File: config.mk
export PLATFORM = ihp-sg13g2
export DESIGN_NAME = seg7_capture_flat
export DESIGN_NICKNAME = d
export VERILOG_FILES = /design/src/rtl/seg7_pkg.sv /design/src/rtl/seg7_capture_if.sv /design/src/rtl/seg7_digit_lock.sv /design/src/rtl/seg7_capture.sv /design/src/flat_wrapper.sv
export SDC_FILE = /design/constraint.sdc
export NUM_CORES = 1
export LEC_CHECK = 0
export BUFFER_PORTS_ARGS = -buffer_cell sg13g2_buf_2
export CAP_MARGIN = 20
export CORE_UTILIZATION = 31
export DETAILED_ROUTE_END_ITERATION = 16
export SYNTH_ARGS = -nofsm -noshare
export SYNTH_HDL_FRONTEND = slang
export SYNTH_SLANG_ARGS = --single-unit
export TNS_END_PERCENT = 5
File: constraint.sdc
create_clock -name clk -period 2.6 [get_ports clk]
set_input_delay 0.65 -clock clk [delete_from_list [all_inputs] [get_ports clk]]
set_output_delay 0.65 -clock clk [all_outputs]
set_load 0.01 [all_outputs]
File: src/rtl/seg7_pkg.sv
// Shared 7-segment definitions: active-low patterns, output-state enum and the pattern decoder.
// SEG7_BLANK_EN: when defined, the all-off pattern decodes as a legal blank digit.
package seg7_pkg;

  localparam logic [6:0] SEG_0     = 7'h40;
  localparam logic [6:0] SEG_1     = 7'h79;
  localparam logic [6:0] SEG_2     = 7'h24;
  localparam logic [6:0] SEG_3     = 7'h30;
  localparam logic [6:0] SEG_4     = 7'h19;
  localparam logic [6:0] SEG_5     = 7'h12;
  localparam logic [6:0] SEG_6     = 7'h02;
  localparam logic [6:0] SEG_7     = 7'h78;
  localparam logic [6:0] SEG_8     = 7'h00;
  localparam logic [6:0] SEG_9     = 7'h10;
  localparam logic [6:0] SEG_A     = 7'h08;
  localparam logic [6:0] SEG_B     = 7'h03;
  localparam logic [6:0] SEG_C     = 7'h46;
  localparam logic [6:0] SEG_D     = 7'h21;
  localparam logic [6:0] SEG_E     = 7'h06;
  localparam logic [6:0] SEG_F     = 7'h0E;
  localparam logic [6:0] SEG_BLANK = 7'h7F;

  typedef enum logic [0:0] {EMPTY, FULL} state_e;

  // Returns {err, nibble}; unknown patterns give nibble 0 with err set.
  function automatic logic [4:0] seg7_decode(input logic [6:0] pat);
    logic [4:0] r;
    case (pat)
      SEG_0:     r = 5'h00;
      SEG_1:     r = 5'h01;
      SEG_2:     r = 5'h02;
      SEG_3:     r = 5'h03;
      SEG_4:     r = 5'h04;
      SEG_5:     r = 5'h05;
      SEG_6:     r = 5'h06;
      SEG_7:     r = 5'h07;
      SEG_8:     r = 5'h08;
      SEG_9:     r = 5'h09;
      SEG_A:     r = 5'h0A;
      SEG_B:     r = 5'h0B;
      SEG_C:     r = 5'h0C;
      SEG_D:     r = 5'h0D;
      SEG_E:     r = 5'h0E;
      SEG_F:     r = 5'h0F;
`ifdef SEG7_BLANK_EN
      SEG_BLANK: r = 5'h00;
`endif
      default:   r = 5'h10;
    endcase
    return r;
  endfunction

endpackage

File: src/rtl/seg7_capture_if.sv
// Display-bus sampling inputs and decoded-frame valid/ready output of seg7_capture.
// SEG7_BLANK_EN adds the frm_blank field.
interface seg7_capture_if #(parameter int NUM_DIGITS = 4);
  logic [6:0]              seg_n;
  logic [NUM_DIGITS-1:0]   dig_sel;
  logic                    smp_en;
  logic [4*NUM_DIGITS-1:0] frm_data;
  logic [NUM_DIGITS-1:0]   frm_err;
  logic                    frm_valid;
  logic                    frm_ready;
  logic                    ovf;
`ifdef SEG7_BLANK_EN
  logic [NUM_DIGITS-1:0]   frm_blank;
`endif

  modport master (
    output seg_n, dig_sel, smp_en, frm_ready,
    input  frm_data, frm_err, frm_valid, ovf
`ifdef SEG7_BLANK_EN
    , input frm_blank
`endif
  );

  modport slave (
    input  seg_n, dig_sel, smp_en, frm_ready,
    output frm_data, frm_err, frm_valid, ovf
`ifdef SEG7_BLANK_EN
    , output frm_blank
`endif
  );
endinterface

File: src/rtl/seg7_digit_lock.sv
// Debounce/lock for one digit: counts identical consecutive samples and freezes the decode.
// SEG7_BLANK_EN adds the blank output.
module seg7_digit_lock
  import seg7_pkg::*;
#(
  parameter int STABLE_CNT = 3
) (
  input  logic       clk,
  input  logic       rst,
  input  logic       clr,
  input  logic       smp,
  input  logic [6:0] seg_n,
  output logic       done,
  output logic [3:0] nib,
  output logic       err
`ifdef SEG7_BLANK_EN
  , output logic     blank
`endif
);
  localparam int CNT_W = $clog2(STABLE_CNT + 1);
  localparam logic [CNT_W-1:0] CNT_MAX = CNT_W'(STABLE_CNT);

  logic [6:0]       last;
  logic [CNT_W-1:0] cnt, cnt_nxt;
  logic             lock, locking;
  logic [3:0]       nib_q;
  logic             err_q;
  logic [4:0]       dec;

  assign dec = seg7_decode(seg_n);

  always_comb begin
    cnt_nxt = CNT_W'(1);
    if (seg_n == last)
      cnt_nxt = (cnt == CNT_MAX) ? cnt : cnt + CNT_W'(1);
  end

  // done includes the locking sample itself so the frame can load on the same edge
  assign locking = smp && !lock && (cnt_nxt == CNT_MAX);
  assign done    = lock || locking;
  assign nib     = lock ? nib_q : dec[3:0];
  assign err     = lock ? err_q : dec[4];

`ifdef SEG7_BLANK_EN
  logic blank_q;
  assign blank = lock ? blank_q : (seg_n == SEG_BLANK);
  always_ff @(posedge clk) begin
    if (rst)          blank_q <= 1'b0;
    else if (locking) blank_q <= (seg_n == SEG_BLANK);
  end
`endif

  always_ff @(posedge clk) begin
    if (rst) begin
      last  <= SEG_BLANK;
      cnt   <= '0;
      lock  <= 1'b0;
      nib_q <= '0;
      err_q <= 1'b0;
    end else begin
      if (smp && !lock) begin
        last <= seg_n;
        cnt  <= cnt_nxt;
      end
      if (locking) begin
        lock  <= 1'b1;
        nib_q <= dec[3:0];
        err_q <= dec[4];
      end
      if (clr) begin
        cnt  <= '0;
        lock <= 1'b0;
      end
    end
  end
endmodule

File: src/rtl/seg7_capture.sv
// Captures a multiplexed active-low 7-segment bus into decoded multi-digit frames (valid/ready).
// SEG7_BLANK_EN: treat 7'h7F as a legal blank digit and drive frm_blank.
module seg7_capture
  import seg7_pkg::*;
#(
  parameter int NUM_DIGITS = 4,
  parameter int STABLE_CNT = 3
) (
  input logic           clk,
  input logic           rst,
  seg7_capture_if.slave bus
);
  localparam logic [0:0] S_EMPTY = EMPTY;
  localparam logic [0:0] S_FULL  = FULL;

  logic                    smp_cycle, complete, load;
  logic [NUM_DIGITS-1:0]   done;
  logic [4*NUM_DIGITS-1:0] cand_data, data_q;
  logic [NUM_DIGITS-1:0]   cand_err, err_q;
  logic [0:0]              state;
  logic                    ovf_q;

  // Exactly one digit selected while the strobe is high; anything else is ignored
  assign smp_cycle = bus.smp_en && (bus.dig_sel != '0) &&
                     ((bus.dig_sel & (bus.dig_sel - NUM_DIGITS'(1))) == '0);

`ifdef SEG7_BLANK_EN
  logic [NUM_DIGITS-1:0] cand_blank, blank_q;
`endif

  for (genvar g = 0; g < NUM_DIGITS; g++) begin : g_digit
    seg7_digit_lock #(.STABLE_CNT(STABLE_CNT)) u_lock (
      .clk   (clk),
      .rst   (rst),
      .clr   (complete),
      .smp   (smp_cycle && bus.dig_sel[g]),
      .seg_n (bus.seg_n),
      .done  (done[g]),
      .nib   (cand_data[4*g +: 4]),
      .err   (cand_err[g])
`ifdef SEG7_BLANK_EN
      , .blank (cand_blank[g])
`endif
    );
  end

  assign complete = &done;
  assign load     = complete && ((state == S_EMPTY) || bus.frm_ready);

  // A completion while the held frame is not being taken is dropped and flagged
  always_ff @(posedge clk) begin
    if (rst) begin
      state  <= S_EMPTY;
      data_q <= '0;
      err_q  <= '0;
      ovf_q  <= 1'b0;
    end else begin
      if (load) begin
        state  <= S_FULL;
        data_q <= cand_data;
        err_q  <= cand_err;
      end else if ((state == S_FULL) && bus.frm_ready) begin
        state <= S_EMPTY;
      end
      if (complete && !load)
        ovf_q <= 1'b1;
    end
  end

`ifdef SEG7_BLANK_EN
  always_ff @(posedge clk) begin
    if (rst)       blank_q <= '0;
    else if (load) blank_q <= cand_blank;
  end
  assign bus.frm_blank = blank_q;
`endif

  assign bus.frm_data  = data_q;
  assign bus.frm_err   = err_q;
  assign bus.frm_valid = (state == S_FULL);
  assign bus.ovf       = ovf_q;
endmodule

File: src/flat_wrapper.sv
// flat-port wrapper written by rule: the top's interface ports become plain ports
module seg7_capture_flat import seg7_pkg::*;
#(
  parameter int NUM_DIGITS = 4,
  parameter int STABLE_CNT = 3
)
  (clk, rst, bus_seg_n, bus_dig_sel, bus_smp_en, bus_frm_ready, bus_frm_data, bus_frm_err, bus_frm_valid, bus_ovf);
  seg7_capture_if #(.NUM_DIGITS(NUM_DIGITS)) bus_i ();
  input logic clk;
  input logic rst;
  input wire logic [$bits(bus_i.seg_n)-1:0] bus_seg_n;
  input wire logic [$bits(bus_i.dig_sel)-1:0] bus_dig_sel;
  input wire logic [$bits(bus_i.smp_en)-1:0] bus_smp_en;
  input wire logic [$bits(bus_i.frm_ready)-1:0] bus_frm_ready;
  output wire logic [$bits(bus_i.frm_data)-1:0] bus_frm_data;
  output wire logic [$bits(bus_i.frm_err)-1:0] bus_frm_err;
  output wire logic [$bits(bus_i.frm_valid)-1:0] bus_frm_valid;
  output wire logic [$bits(bus_i.ovf)-1:0] bus_ovf;
  assign bus_i.seg_n = bus_seg_n;
  assign bus_i.dig_sel = bus_dig_sel;
  assign bus_i.smp_en = bus_smp_en;
  assign bus_i.frm_ready = bus_frm_ready;
  assign bus_frm_data = bus_i.frm_data;
  assign bus_frm_err = bus_i.frm_err;
  assign bus_frm_valid = bus_i.frm_valid;
  assign bus_ovf = bus_i.ovf;
  seg7_capture #(.NUM_DIGITS(NUM_DIGITS), .STABLE_CNT(STABLE_CNT)) u_core (.clk(clk), .rst(rst), .bus(bus_i));
endmodule
==> impl_metrics.yaml, run 1 <==
layout:
  antenna_cells: 0
  nNetsFinal: 656
  drive_above_1_share: 0.0888
  area_growth_pct: 20.9
  fin_cells: 653
  fillCellCount: 1639
clock_tree:
  htreeDepth: 4
  post-cts-setup-buffer-count: 0
  clk_path_buf_depth: 2
  cts_root_buf: "buf_8"
  worst_skew_pair.late_latency_ns: 0.31
  numCtsBuffers: 17
  hold_buffers: 0
  cts_tree: "built"
  clk_pin_slew_worst_paths_ns: 0.03
  numClockSinks: 82
  cts_resized: 0
global_route:
  grt_pass1_vias: 3673
  grt_use_total: 0.0536
  grt_max_degree: 17
  gr-total-overflow: 0
  grt_pass1_wl_mm: 23.7
  antenna_found_initial: 0
timing:
  rsz0062_at_grt: "false"
  slew_viol_final: 0
  fmax_mhz: 458
  fin_ws_ns: 0.417
  period_needed_ns: 2.18
  fanout_violations: 1
  fin_setup_tns_ns: 0
  hold_viol_final: 0
  slew_headroom: 0.771
  skew_ns: 0.0234
  worst_pin_slew_ns: 0.574
  setup_viol: 0
  post-route-period-util: 0.840
synthesis:
  synthMuxAreaShare: 0.0404
  synth_compound_area_frac: 0.0987
  syn_area_per_cell_um2: 16.0
  ys_seq_area_frac: 0.497
  syn_area_um2: 8090
  syn_inst: 507
  synth_largest_area_cell: "dfrbpq_1"
  synthXorXnorAreaFrac: 0.0521
  yosysMostFrequentCell: "dfrbpq_1"
  ys_types: 30
  synth-seq-cells: 82
  synthTopCellsByArea: "dfrbpq_1 (50%), xor2_1 (5.2%), nand2_1 (5.0%)"
  ys.flop_type: "dfrbpq_1"
  synth_commonest_cells: "dfrbpq_1 (82), nand2_1 (56), nor2_1 (40)"
  ys.warnings.count: 1
  synth_comb_area_leader: "simple AND/OR/NAND/NOR gates"
  synth_top_area_share: 0.497
  synthSimpleGateAreaFrac: 0.255
place:
  dp.cells: 622
  place_congestion: 0.472
  dpl.hpwl_mm: 11.4
  numPortBuffers: 36
  pre_cts_slack_ns: 0.0714
floorplan:
  ios: 37
  coreArea_um2: 25500
  die_area_um2: 38600
  start_util: 0.317
  die_w_um: 197
  rows: 42
  die_h_um: 197
  tap_cells: 0
route:
  routed_via_density: 5.50
  wl_metal3_mm: 6.29
  metal4_length_um: 481
  routed.top_layer: "Metal5"
  drt_iter0_markers: 243
  routed-via-count: 3594
  firstDrtPassIters: 4
  drc: 0
  postRouteAntennaNets: 0
  wl_metal2_mm: 8.03
  wl_per_cell_um: 22.7
  totalWireLength_mm: 14.8
critical_path:
  cpPeakStageDelay_ns: 0.27
  cp_max_fo: 8
  setup.worst_path.class: "input pin to register"
  start_kind: "input pin"
  critPathTopFamily: "simple AND/OR/NAND/NOR gates"
  worstPathRequired_ns: 2.77
  crit_path_top_delay_cell: "nor4_1"
  crit_path_end_kind: "register"
  cp_cell_sequence: "buf_2, buf_1, xor2_1, nor4_1, nand4_1, nand2b_1, nand4_1, buf_4, buf_1, buf_1, nand2_1, a21oi_1"
  crit_top_cell: "buf_1"
  crit_arrival_ns: 2.36
  path_buf_inv: 5
power:
  p_sw_w: 0.000509
  pwr-share-comb: 0.038
  switching_share: 0.162
  pwr-share-seq: 0.528
  power_frac_clock: 0.434
  powerDensity_nw_per_um2: 321
  cellLeakagePower_nw: 1030
  peakVddDrop_mv: 6.28
  p_int_w: 0.00263
run_status:
  violations: "max-fanout violations"
  status: "complete, but fails checks"
hold_path:
  worstHoldPathType: "register to register"
flow_run:
  drv_cap: 0
## registers in the layout (all words and copies together), names as in the netlist
| signal | flops |
|---|---|
| u_core.g_digit.u_lock.lock | 4 |
| u_core.bus.frm_err | 4 |
| u_core.g_digit.u_lock.last | 28 |
| u_core.g_digit.u_lock.nib_q | 16 |
| u_core.g_digit.u_lock.err_q | 4 |
| u_core.g_digit.u_lock.cnt | 8 |
| u_core.bus.frm_data | 16 |
| u_core.bus.ovf | 1 |
| u_core.bus.frm_valid | 1 |
## cells in the final DEF, fill, tap and decap left out
cell and n:
a21o_1 2, a21oi_1 37, a221oi_1 4, a22oi_1 4
and2_1 4, and3_1 5, and3_2 1, and4_1 4
buf_1 43, buf_16 16, buf_2 37, buf_4 1
buf_8 1, dfrbpq_1 82, inv_1 27, mux2_1 18
nand2_1 56, nand2b_1 24, nand3_1 3, nand3b_1 3
nand4_1 7, nor2_1 40, nor2b_1 22, nor3_1 21
nor4_1 7, nor4_2 2, o21ai_1 37, or2_1 30
or3_1 3, or4_1 1, tiehi 82, xor2_1 29
## cell families (layout without fill, tap and decap cells)
logic type | Yosys count | in the layout
mux | 18 | 18
xor+xnor | 29 | 29
simple gates | 233 | 233
compound gates | 84 | 84
other cells | 1 | 82
flops | 82 | 82
buf+inv | 60 | 125
## per-stage QoR
step / power (W) / utilization / instance area [um2] / hold slack [ns]
detailed placement: 0.00179 / 0.351 / 8950 / 0.286
floorplan: 0.00176 / - / 8670 / 0.288
global placement: 0.00179 / 0.351 / 8950 / 0.283
global route: 0.00324 / 0.383 / 9780 / 0.258
CTS: 0.00317 / 0.383 / 9780 / 0.295
finish: 0.00314 / 0.383 / 9780 / 0.292
## worst paths after layout
path,slack [ns],start,depth (start not counted),end
hold reg to reg,0.29,u_core.bus.frm_data[0]$_SDFFE_PP0P_,2,u_core.bus.frm_data[0]$_SDFFE_PP0P_
setup reg to reg,0.87,u_core.g_digit[0].u_lock.last[0]$_SDFFE_PP1P_,10,u_core.bus.frm_data[8]$_SDFFE_PP0P_
setup / recovery,0.42,bus_seg_n[5],12,u_core.bus.frm_data[8]$_SDFFE_PP0P_
hold / removal,0.29,u_core.bus.frm_data[0]$_SDFFE_PP0P_,2,u_core.bus.frm_data[0]$_SDFFE_PP0P_
## power by group through the flow
stage                     sequential (W)  clock (W)  combinational, W
after detailed placement         0.00167          0          0.000119
after global routing             0.00166    0.00145          0.000137
after CTS                        0.00166    0.00139          0.000119
after global placement           0.00167          0          0.000117
after floorplan                  0.00167          0         0.0000869
final                            0.00166    0.00136          0.000121
## layer usage
layer | GRT usage | vias to the layer above
Metal2 | 0.139 | 1581
Metal4 | 0.000459 | 2
Metal5 | 0 | -
Metal1 | - | 1947
Metal3 | 0.0814 | 64
## cell type report
class | count | area [um2] | share of cell area
sequential | 82 | 4020 | 0.411
timing repair buffer | 81 | 662 | 0.0677
inverter | 13 | 70.8 | 0.00724
multi-input combinational | 364 | 3610 | 0.369
tie | 82 | 595 | 0.0609
clock buffer | 17 | 749 | 0.0766
clock inverter | 14 | 76.2 | 0.00779
## worst min-delay path: stages (launching register included)
cell	delay (ns)
dfrbpq_1	0.17
nand2_1	0.03
a21oi_1	0.05
No activity file was read; power rests on OpenSTA's default activity.
==> run 2: changes to the inputs <==
--- a/config.mk
+++ b/config.mk
@@ -5,6 +5,7 @@
 export SDC_FILE = /design/constraint.sdc
 export NUM_CORES = 1
 export LEC_CHECK = 0
+export ABC_AREA = 1
 export BUFFER_PORTS_ARGS = -buffer_cell sg13g2_buf_2
 export CAP_MARGIN = 20
 export CORE_UTILIZATION = 31
==> constraint.sdc (replaced) <==
create_clock -name clk -period 1.95 [get_ports clk]
set_input_delay 0.4875 -clock clk [delete_from_list [all_inputs] [get_ports clk]]
set_output_delay 0.4875 -clock clk [all_outputs]
set_load 0.01 [all_outputs]
==> impl_metrics.yaml, run 2 <==
run_status:
  status: "complete, but fails checks"
  violations: "max-fanout violations"
route:
  routed_via_density: 5.31
  drt_iter0_markers: 178
  wl_metal2_mm: 7.67
  postRouteAntennaNets: 0
  wl_metal3_mm: 7.12
  wl_per_cell_um: 20.0
  totalWireLength_mm: 15.0
  metal4_length_um: 200
  drc: 0
  routed.top_layer: "Metal5"
  firstDrtPassIters: 4
  routed-via-count: 3980
global_route:
  antenna_found_initial: 0
  grt_pass1_vias: 4219
  gr-total-overflow: 0
  grt_max_degree: 17
  grt_use_total: 0.0533
  grt_pass1_wl_mm: 24.7
flow_run:
  drv_cap: 0
power:
  total_power_w: 0.00425
  power_frac_clock: 0.429
  pwr-share-comb: 0.045
  switching_share: 0.166
  p_int_w: 0.00354
  pwr-share-seq: 0.526
  p_sw_w: 0.000707
  powerDensity_nw_per_um2: 413
  peakVddDrop_mv: 6.07
  cellLeakagePower_nw: 1080
critical_path:
  cpPeakStageDelay_ns: 0.13
  reg2reg_from: "u_core.g_digit[3].u_lock.last[2]$_SDFFE_PP1P_"
  r2r_setup_slack_ns: 0.50
  crit_arrival_ns: 1.76
  cp_cell_sequence: "buf_2, xor2_1, nor2_1, nand2_1, nor2_2, nand2_1, nand2_1, nor2b_1, nand3_1, buf_4, buf_2, nand2_1, nand2_1, nor2b_1"
  start_kind: "input pin"
  rr_endpoint: "u_core.bus.frm_data[11]$_SDFFE_PP0P_"
  cp_max_fo: 7
  crit_top_cell: "nand2_1"
  crit_path_end_kind: "register"
  crit_path_top_delay_cell: "nor2b_1"
  critPathTopFamily: "simple AND/OR/NAND/NOR gates"
  setup.worst_path.class: "input pin to register"
  worstPathRequired_ns: 2.12
  path_buf_inv: 3
  rr_worst_depth: 13
clock_tree:
  cts_resized: 0
  htreeDepth: 4
  cts_tree: "built"
  post-cts-setup-buffer-count: 0
  hold_buffers: 0
  clk_path_buf_depth: 2
  cts_root_buf: "buf_8"
  numClockSinks: 82
  clk_pin_slew_worst_paths_ns: 0.03
  numCtsBuffers: 17
  worst_skew_pair.late_latency_ns: 0.30
layout:
  top_register: "u_core.g_digit.u_lock.last"
  area_growth_pct: 20.9
  final_common_cell: "nand2_1"
  antenna_cells: 0
  most-common-layout-cells: "nand2_1 (95), dfrbpq_1 (82), tiehi (82)"
  drive_above_1_share: 0.116
  fin_cells: 750
  fillCellCount: 1744
  largest_reg_flops: 28
  nNetsFinal: 753
synthesis:
  synth_compound_area_frac: 0.148
  synthMuxAreaShare: 0
  synthTopCellsByArea: "dfrbpq_1 (47%), nand2_1 (8.1%), o21ai_1 (7.5%)"
  synth_top_area_share: 0.472
  synthSimpleGateAreaFrac: 0.241
  synthXorXnorAreaFrac: 0.0495
  syn_inst: 576
  ys.warnings.count: 1
  syn_area_per_cell_um2: 14.8
  ys.flop_type: "dfrbpq_1"
  synth_largest_area_cell: "dfrbpq_1"
  syn_area_um2: 8510
  synth_commonest_cells: "nand2_1 (95), dfrbpq_1 (82), o21ai_1 (70)"
  ys_types: 27
  synth-seq-cells: 82
  ys_seq_area_frac: 0.472
  yosysMostFrequentCell: "nand2_1"
  synth_comb_area_leader: "simple AND/OR/NAND/NOR gates"
timing:
  fin_setup_tns_ns: 0
  slew_headroom: 0.830
  skew_ns: 0.00446
  slew_viol_final: 0
  worst_pin_slew_ns: 0.426
  post-route-period-util: 0.814
  period_needed_ns: 1.59
  fmax_mhz: 630
  fin_ws_ns: 0.362
  setup_viol: 0
  rsz0062_at_grt: "false"
  fanout_violations: 1
  hold_viol_final: 0
floorplan:
  die_h_um: 201
  rows: 43
  die_w_um: 201
  die_area_um2: 40300
  tap_cells: 0
  start_util: 0.317
  coreArea_um2: 26800
  ios: 37
place:
  place_congestion: 0.468
  dp.cells: 719
  numPortBuffers: 36
  dpl.hpwl_mm: 11.8
  pre_cts_slack_ns: 0.0443
hold_path:
  hold_start: "u_core.bus.ovf$_SDFFE_PP0P_"
  worstHoldPathType: "register to register"
  hold_path_end: "u_core.bus.ovf$_SDFFE_PP0P_"
  hold_depth: 2
-- run 2: cells by family after synthesis --
group | after synthesis
AOI/OAI and AO/OA | 131
xor gates and xnor gates | 29
buffers and inverters | 84
DFF | 82
other | 1
and+or+nand+nor | 249
-- run 2: how the worst max path moves through the flow --
stage	slack [ns]	endpoint	cells after the start	from
floorplan	0.33	u_core.bus.frm_data[10]$_SDFFE_PP0P_	13	bus_dig_sel[0]
global placement	0.05	u_core.bus.frm_data[7]$_SDFFE_PP0P_	11	bus_seg_n[4]
global route	0.18	u_core.bus.frm_data[12]$_SDFFE_PP0P_	15	bus_dig_sel[0]
detailed placement	0.04	u_core.bus.frm_data[7]$_SDFFE_PP0P_	14	bus_seg_n[0]
finish	0.36	u_core.bus.frm_data[11]$_SDFFE_PP0P_	14	bus_seg_n[6]
CTS	0.36	u_core.bus.frm_data[12]$_SDFFE_PP0P_	14	bus_seg_n[2]
-- run 2: routing by layer --
layer,vias to the layer above,GRT usage
Metal3,46,0.0924
Metal2,1743,0.123
Metal4,2,0.000666
Metal5,-,0
Metal1,2189,-
-- run 2: power by group through the flow --
stage	Clock, W	Combinational, W	Sequential [W]
4_1_cts	0.00186	0.000188	0.00224
2_1_floorplan	0	0.000152	0.00225
5_1_grt	0.00193	0.000219	0.00224
3_3_place_gp	0	0.000185	0.00226
3_5_place_dp	0	0.000187	0.00226
6_report	0.00182	0.000191	0.00224
-- run 2: cell type report --
cell class | instances | area [um2] | area share
Tie cell | 82 | 595 | 0.0578
Timing Repair Buffer | 95 | 811 | 0.0788
Clock inverter | 14 | 76.2 | 0.00741
Multi-Input combinational cell | 409 | 3730 | 0.363
Clock buffer | 17 | 749 | 0.0728
Sequential cell | 82 | 4020 | 0.390
Inverter | 51 | 305 | 0.0296
-- run 2: metrics by stage --
stage	instance area (um2)	hold slack [ns]	utilization
finish	10300	0.290	0.383
global route	10300	0.311	0.383
CTS	10300	0.295	0.383
detailed placement	9460	0.286	0.353
global placement	9460	0.282	0.353
floorplan	9100	0.271	-
-- run 2: worst register-to-register path, stage delays in order (launching register included) --
cell	delay (ns)
dfrbpq_1	0.19
xor2_1	0.10
nor2_1	0.08
nand2_1	0.08
nor2_2	0.11
nand2_1	0.09
nand2_1	0.09
nor2b_1	0.13
nand3_1	0.10
buf_4	0.11
buf_2	0.11
nand2_1	0.05
nand2_1	0.05
nor2b_1	0.05
